<file path="config.mk">
export PLATFORM = ihp-sg13g2
export DESIGN_NAME = sm2201_nibble_assembler_flat
export DESIGN_NICKNAME = d
export VERILOG_FILES = /design/src/rtl/sm2201_pkg.sv /design/src/rtl/sm2201_nibble_assembler_if.sv /design/src/rtl/sm2201_settle_timer.sv /design/src/rtl/sm2201_nibble_assembler.sv /design/src/flat_wrapper.sv
export SDC_FILE = /design/constraint.sdc
export NUM_CORES = 1
export LEC_CHECK = 0
export ABC_CLOCK_PERIOD_IN_PS = 1800
export BUFFER_PORTS_ARGS = -buffer_cell sg13g2_buf_2
export CORE_AREA = 22 22 85 88
export DETAILED_ROUTE_END_ITERATION = 7
export DIE_AREA = 0 0 107 110
export PLACE_DENSITY = 0.66
export REMOVE_ABC_BUFFERS = 1
export SKIP_LAST_GASP = 1
export SYNTH_ARGS = -nofsm -noshare
export SYNTH_HDL_FRONTEND = slang
export SYNTH_SLANG_ARGS = --single-unit
</file>
<file path="constraint.sdc">
create_clock -name clk -period 1.8 [get_ports clk]
set_input_delay 0.18 -clock clk [delete_from_list [all_inputs] [get_ports clk]]
set_output_delay 0.18 -clock clk [all_outputs]
set_load 0.005 [all_outputs]
</file>
<file path="src/rtl/sm2201_pkg.sv">
// rtl/sm2201_pkg.sv - shared types and constants for the nibble assembler
package sm2201_pkg;

    localparam int NIBBLE_W       = 4;
    localparam int BYTE_W         = 8;
    localparam int SETTLE_CYC_DEF = 2;

    // Acquisition FSM, 2-bit encoding
    typedef enum logic [1:0] {
        ST_IDLE   = 2'd0,
        ST_SEL_LO = 2'd1,
        ST_SEL_HI = 2'd2,
        ST_HOLD   = 2'd3
    } state_t;

endpackage

</file>
<file path="src/rtl/sm2201_nibble_assembler_if.sv">
// rtl/sm2201_nibble_assembler_if.sv - mux-side and ISA-side signal bundle
// master: drives start, q_in, data_ack; observes ws, data_out, data_valid, busy, overrun
// slave : the assembler itself
interface sm2201_nibble_assembler_if;
    import sm2201_pkg::*;

    logic                start;
    logic [NIBBLE_W-1:0] q_in;
    logic                ws;
    logic [BYTE_W-1:0]   data_out;
    logic                data_valid;
    logic                data_ack;
    logic                busy;
    logic                overrun;

    modport master (
        output start, q_in, data_ack,
        input  ws, data_out, data_valid, busy, overrun
    );

    modport slave (
        input  start, q_in, data_ack,
        output ws, data_out, data_valid, busy, overrun
    );
endinterface

</file>
<file path="src/rtl/sm2201_settle_timer.sv">
// rtl/sm2201_settle_timer.sv - loadable 4-bit settle counter with terminal count
// clk, rst_n : clock, async active-low reset
// load       : load count with load_val (wins over en)
// en         : increment count
// tc         : count equals TERMINAL
module sm2201_settle_timer #(
    parameter logic [3:0] TERMINAL = 4'd1
) (
    input  logic       clk,
    input  logic       rst_n,
    input  logic       load,
    input  logic [3:0] load_val,
    input  logic       en,
    output logic       tc
);

    logic [3:0] count;

    always_ff @(posedge clk or negedge rst_n) begin
        if (!rst_n) begin
            count <= 4'd0;
        end else if (load) begin
            count <= load_val;
        end else if (en) begin
            count <= count + 4'd1;
        end
    end

    assign tc = (count == TERMINAL);

endmodule

</file>
<file path="src/rtl/sm2201_nibble_assembler.sv">
// rtl/sm2201_nibble_assembler.sv - assembles one byte from two muxed nibbles
// clk, rst_n : clock, async active-low reset
// bus        : slave side of sm2201_nibble_assembler_if
//              start/q_in/data_ack in; ws/data_out/data_valid/busy/overrun out
import sm2201_pkg::*;

module sm2201_nibble_assembler #(
    parameter int SETTLE_CYC = SETTLE_CYC_DEF
) (
    input  logic                       clk,
    input  logic                       rst_n,
    sm2201_nibble_assembler_if.slave   bus
);

    // Count runs 0..SETTLE_CYC-1 in each select state; capture on the last one
    localparam logic [3:0] TC_VAL = 4'(SETTLE_CYC - 1);

    state_t            state_q, state_d;
    logic              ws_q, ws_d;
    logic [BYTE_W-1:0] dout_q, dout_d;
    logic              dv_q, dv_d;
    logic              busy_q, busy_d;
    logic              ovr_q, ovr_d;
    logic              refused;
    logic              tmr_load;
    logic              tmr_en;
    logic              tc;

    // Clearing on every state change gives each state a fresh settle window
    assign tmr_load = (state_d != state_q);
    assign tmr_en   = (state_q == ST_SEL_LO) || (state_q == ST_SEL_HI);

    sm2201_settle_timer #(
        .TERMINAL (TC_VAL)
    ) u_timer (
        .clk      (clk),
        .rst_n    (rst_n),
        .load     (tmr_load),
        .load_val (4'd0),
        .en       (tmr_en),
        .tc       (tc)
    );

    always_ff @(posedge clk or negedge rst_n) begin
        if (!rst_n) begin
            state_q <= ST_IDLE;
            ws_q    <= 1'b0;
            dout_q  <= '0;
            dv_q    <= 1'b0;
            busy_q  <= 1'b0;
            ovr_q   <= 1'b0;
        end else begin
            state_q <= state_d;
            ws_q    <= ws_d;
            dout_q  <= dout_d;
            dv_q    <= dv_d;
            busy_q  <= busy_d;
            ovr_q   <= ovr_d;
        end
    end

    always_comb begin
        state_d = state_q;
        ws_d    = ws_q;
        dout_d  = dout_q;
        dv_d    = dv_q;
        ovr_d   = ovr_q;
        refused = 1'b0;
        case (state_q)
            ST_IDLE: begin
                if (bus.start) begin
                    state_d = ST_SEL_LO;
                    ws_d    = 1'b0;
                end
            end
            ST_SEL_LO: begin
                refused = bus.start;
                if (tc) begin
                    dout_d[NIBBLE_W-1:0] = bus.q_in;
                    ws_d                 = 1'b1;
                    state_d              = ST_SEL_HI;
                end
            end
            ST_SEL_HI: begin
                refused = bus.start;
                if (tc) begin
                    dout_d[BYTE_W-1:NIBBLE_W] = bus.q_in;
                    dv_d                      = 1'b1;
                    ws_d                      = 1'b0;
                    state_d                   = ST_HOLD;
                end
            end
            ST_HOLD: begin
                if (bus.data_ack) begin
                    dv_d = 1'b0;
                    // A start alongside the ack is a legal hand-off, so overrun is left alone
                    if (bus.start) begin
                        state_d = ST_SEL_LO;
                    end else begin
                        state_d = ST_IDLE;
                        ovr_d   = 1'b0;
                    end
                end else begin
                    refused = bus.start;
                end
            end
            default: state_d = ST_IDLE;
        endcase
        if (refused) begin
            ovr_d = 1'b1;
        end
        busy_d = (state_d != ST_IDLE);
    end

    assign bus.ws         = ws_q;
    assign bus.data_out   = dout_q;
    assign bus.data_valid = dv_q;
    assign bus.busy       = busy_q;
    assign bus.overrun    = ovr_q;

endmodule

</file>
<file path="src/flat_wrapper.sv">
// flat-port wrapper written by rule: the top's interface ports become plain ports
module sm2201_nibble_assembler_flat 
#(
    parameter int SETTLE_CYC = SETTLE_CYC_DEF
)
  (clk, rst_n, bus_start, bus_q_in, bus_data_ack, bus_ws, bus_data_out, bus_data_valid, bus_busy, bus_overrun);
  sm2201_nibble_assembler_if bus_i ();
  input  logic clk;
  input  logic rst_n;
  input wire logic [$bits(bus_i.start)-1:0] bus_start;
  input wire logic [$bits(bus_i.q_in)-1:0] bus_q_in;
  input wire logic [$bits(bus_i.data_ack)-1:0] bus_data_ack;
  output wire logic [$bits(bus_i.ws)-1:0] bus_ws;
  output wire logic [$bits(bus_i.data_out)-1:0] bus_data_out;
  output wire logic [$bits(bus_i.data_valid)-1:0] bus_data_valid;
  output wire logic [$bits(bus_i.busy)-1:0] bus_busy;
  output wire logic [$bits(bus_i.overrun)-1:0] bus_overrun;
  assign bus_i.start = bus_start;
  assign bus_i.q_in = bus_q_in;
  assign bus_i.data_ack = bus_data_ack;
  assign bus_ws = bus_i.ws;
  assign bus_data_out = bus_i.data_out;
  assign bus_data_valid = bus_i.data_valid;
  assign bus_busy = bus_i.busy;
  assign bus_overrun = bus_i.overrun;
  sm2201_nibble_assembler #(.SETTLE_CYC(SETTLE_CYC)) u_core (.clk(clk), .rst_n(rst_n), .bus(bus_i));
endmodule
</file>
==> metrics.md <==
| Metric | Value |
|---|---|
| Hold WC Path Type | `primary input to asynchronous set/reset pin` |
| Estimated wirelength of the detail-placed design | `1.964 mm` |
| R2r endpoint | `u_core.bus.data_out[6]$_DFFE_PN0P_` |
| Number of hold-repair buffers added at the cts stage | `0` |
| Final wirelength | `2.542 mm` |
| Post-synthesis to final-layout area growth | `14.16%` |
| Tap Count | `0` |
| Cell count of the worst reg-to-reg path | `3` |
| Number of unique standard cell types used by synthesis | `19` |
| Slowest stage delay, CP | `0.35 ns` |
| TritonCTS Sinks | `18` |
| # IOs | `20` |
| Num rows | `17` |
| Routed len/inst | `25.42 um` |
| Status | `completed` |
| Vias post-DR | `582` |
| Gate family responsible for the most delay along the worst path | `simple AND/OR/NAND/NOR gates` |
| Critical path capture point type | `flop` |
| Maximum number of pins on one net before global-route repair | `9` |
| F_max | `896.6 MHz` |
| Max-slew violations | `0` |
| Aggregate global routing overflow | `0` |
| Critical Path RT | `1.87 ns` |
| Die extent in x | `107 um` |
| Die height | `110 um` |
| Arrival time at the worst endpoint | `1.18 ns` |
| DRC violation count after routing | `0` |
| Hold violation count in the final report | `0` |
| Setup repair after global routing missed its margin | `no` |
| Lkg Pwr | `153.7 nW` |
| Die Outline Area | `0.01177 sq mm` |
| Resized Gates After CTS | `0` |
| Metal4 wire length | `31 um` |
| Total GRT Usage | `0.03109` |
| Setup TNS | `0 ns` |
| Pins over their fanout limit | `0` |
| Port Buf Inserts | `19` |
| Fraction of layout instances using a drive strength above 1 | `0.2500` |
| Worst vdd rail ir drop | `3.638 mV` |
| Number of maximum-capacitance violations | `0` |
| Root Driver | `buf_2` |
| Origin of the critical flop-to-flop path | `u_core.u_timer.count[0]$_DFFE_PN0P_` |
| Crit path cell chain | `nor2b_2 -> nand4_1 -> mux2_1` |
| Fill cell instance count of the final layout | `249` |
| Area share of xor/xnor cells in the synthesized design | `0.03908` |
| Sequential-to-total area share from yosys stat | `0.5935` |
| Critical path's slowest cell | `nand4_1` |
| Part of the cycle the worst path needs | `0.6197` |
| Via count normalized by instance count | `5.820` |
| Starting density of the core | `0.3678` |
| Post-synthesis cell count | `75` |
| Violation count after the first detailed-routing iteration | `26` |
| Buffer count from post-CTS setup fixing | `0` |
| Post-route insts no fill | `100` |
| Worst setup margin | `0.6846 ns` |
| Antenna Cells | `0` |
| Cell area after synthesis | `0.001486 sq mm` |
| Count of synthesis-stage warnings from yosys | `1` |
| CORE AREA | `0.004041 sq mm` |
| Setup Viol. Count Final | `0` |
| Synthesized-area fraction occupied by and/or/nand/nor cells | `0.1416` |
| Category of the critical setup timing path | `flop to flop` |
| Final Net Count | `108` |
| Buffers & Inverters on Critical Path | `0` |
| Compound-gate portion of the synthesized area | `0.07075` |
| Cell count after placement | `93` |
| Share of synthesized area spent on multiplexers | `0.1099` |
| Worst Tran Pin Value | `0.3705 ns` |
| CTS tree | `built` |
| Synthesized flop and latch total | `18` |
| CTS Buf Count | `5` |
| Critical-path maximum fanout | `8` |
| Flop2flop setup slack | `0.68 ns` |
| Post-Synthesis Mean Instance Area | `19.81 sq um` |
| Rel. slew slack | `0.8522` |
| Number of antenna violations at the first check in global routing | `0` |
| Nature of the critical path startpoint | `flop` |
| Worst Skew | `0.009009 ns` |
| Source-to-sink clock delay at the later pin of the worst-skew pair | `0.19 ns` |
| Largest family of logic cells by synthesized area | `simple AND/OR/NAND/NOR gates` |
| Total power per unit cell area | `838.0 mW/mm^2` |
| Pre-Repair DR Iteration Count | `2` |
| Remaining antenna violation count | `0` |
| Number of buffers on the longest clock path | `2` |
| Global-route wire length before repair | `3.686 mm` |
| H-tree depth | `2` |
| Wire length the detailed router placed on Metal2 | `1.443 mm` |
| Post-place setup slack | `0.7168 ns` |
| Final critical path time including I/O delays and setup | `1.115 ns` |
| Metal3 Wirelength | `1.066 mm` |
| Clock-pin slew reported for the worst setup and hold paths after clock tree synthesis | `0.06 ns` |
| Vias in the first global route | `562` |
| Placer Congestion | `0.4556` |
[worst register-to-register path: stages, from the launching register on]
cell      delay [ns]
dfrbpq_1        0.26
nor2b_2         0.16
nand4_1         0.35
mux2_1          0.21
[worst max path at each step]
stage                     cells after the start                                start                                  to  slack [ns]
final                                         3  u_core.u_timer.count[0]$_DFFE_PN0P_  u_core.bus.data_out[6]$_DFFE_PN0P_        0.68
after global routing                          3  u_core.u_timer.count[0]$_DFFE_PN0P_  u_core.bus.data_out[6]$_DFFE_PN0P_        0.61
after CTS                                     3  u_core.u_timer.count[0]$_DFFE_PN0P_  u_core.bus.data_out[6]$_DFFE_PN0P_        0.68
after detailed placement                      3  u_core.u_timer.count[0]$_DFFE_PN0P_  u_core.bus.data_out[7]$_DFFE_PN0P_        0.72
after global placement                        3  u_core.u_timer.count[0]$_DFFE_PN0P_  u_core.bus.data_out[4]$_DFFE_PN0P_        0.69
after floorplan                               4  u_core.u_timer.count[0]$_DFFE_PN0P_  u_core.bus.data_out[0]$_DFFE_PN0P_        0.85
[Yosys cell counts, drive strengths merged]
library cell,number,area [sq um]
nand2b,1,9.072
o21ai,6,54.43
a21oi,2,18.14
nand3b,1,12.70
nand3,5,45.36
nor2,4,29.03
mux2,9,163.3
nand2,6,43.55
or2,1,9.072
buf,4,39.92
xor2,4,58.06
inv,5,27.22
nor2b,1,12.70
a22oi,3,32.55
and2,3,27.22
dfrbpq,18,881.8
nand4,2,21.77
[cell usage in the layout (no fill, tap or decap)]
master	count
or2_1	1
nand3b_1	1
nand3_1	5
mux2_1	9
buf_2	24
buf_1	3
nand2_1	6
nor2b_2	1
a22oi_1	3
nand2b_1	1
xor2_1	4
and2_1	3
o21ai_1	6
dfrbpq_1	18
nand4_1	2
inv_1	7
nor2_1	4
a21oi_1	2
[where the power goes]
group          internal, mW  total (mW)  switching, mW
clock network        0.0585       0.146         0.0874
registers             0.778       0.861         0.0828
logic                 0.227       0.415          0.188
total                  1.06        1.42          0.358
[final cells by class]
cell class | count | area, sq um | share of cell area
Clock inverter | 2 | 10.89 | 0.006417
Clock buffer | 5 | 45.36 | 0.02674
Sequential cell | 18 | 881.8 | 0.5198
Inverter | 5 | 27.22 | 0.01604
Multi-Input combinational cell | 48 | 537.1 | 0.3166
Timing Repair Buffer | 22 | 194.1 | 0.1144
[state kept, by name, indices dropped and copies added, names as in the netlist]
register / cells
u_core.bus.busy: 1
u_core.bus.data_out: 8
u_core.bus.data_valid: 1
u_core.bus.overrun: 1
u_core.bus.ws: 1
u_core.state_q: 2
u_core.u_timer.count: 4
[layer usage]
| layer | vias to the layer above | part of all wire | global-route usage |
|---|---|---|---|
| Metal1 | 316 | - | - |
| Metal2 | 258 | 0.57 | 0.08047 |
| Metal3 | 8 | 0.42 | 0.04745 |
| Metal4 | 0 | 0.012 | 0 |
| Metal5 | - | 0 | 0 |
[through the flow]
step	cell area, sq um	hold WS, ns	total power [mW]	utilization
floorplan	1446	0.2736	1.111	-
global placement	1640	0.2772	1.275	0.4059
detailed placement	1640	0.2835	1.288	0.4059
CTS	1696	0.1693	1.439	0.4198
global route	1696	0.1603	1.498	0.4198
finish	1696	0.1801	1.422	0.4198
[cells by family (layout without fill, tap and decap cells)]
logic type | count (synthesis) | in the layout
simple gates | 24 | 24
flops | 18 | 18
compound gates | 11 | 11
mux | 9 | 9
buf+inv | 9 | 34
xor+xnor | 4 | 4
Note: power is estimated with default switching activity, not from simulation.
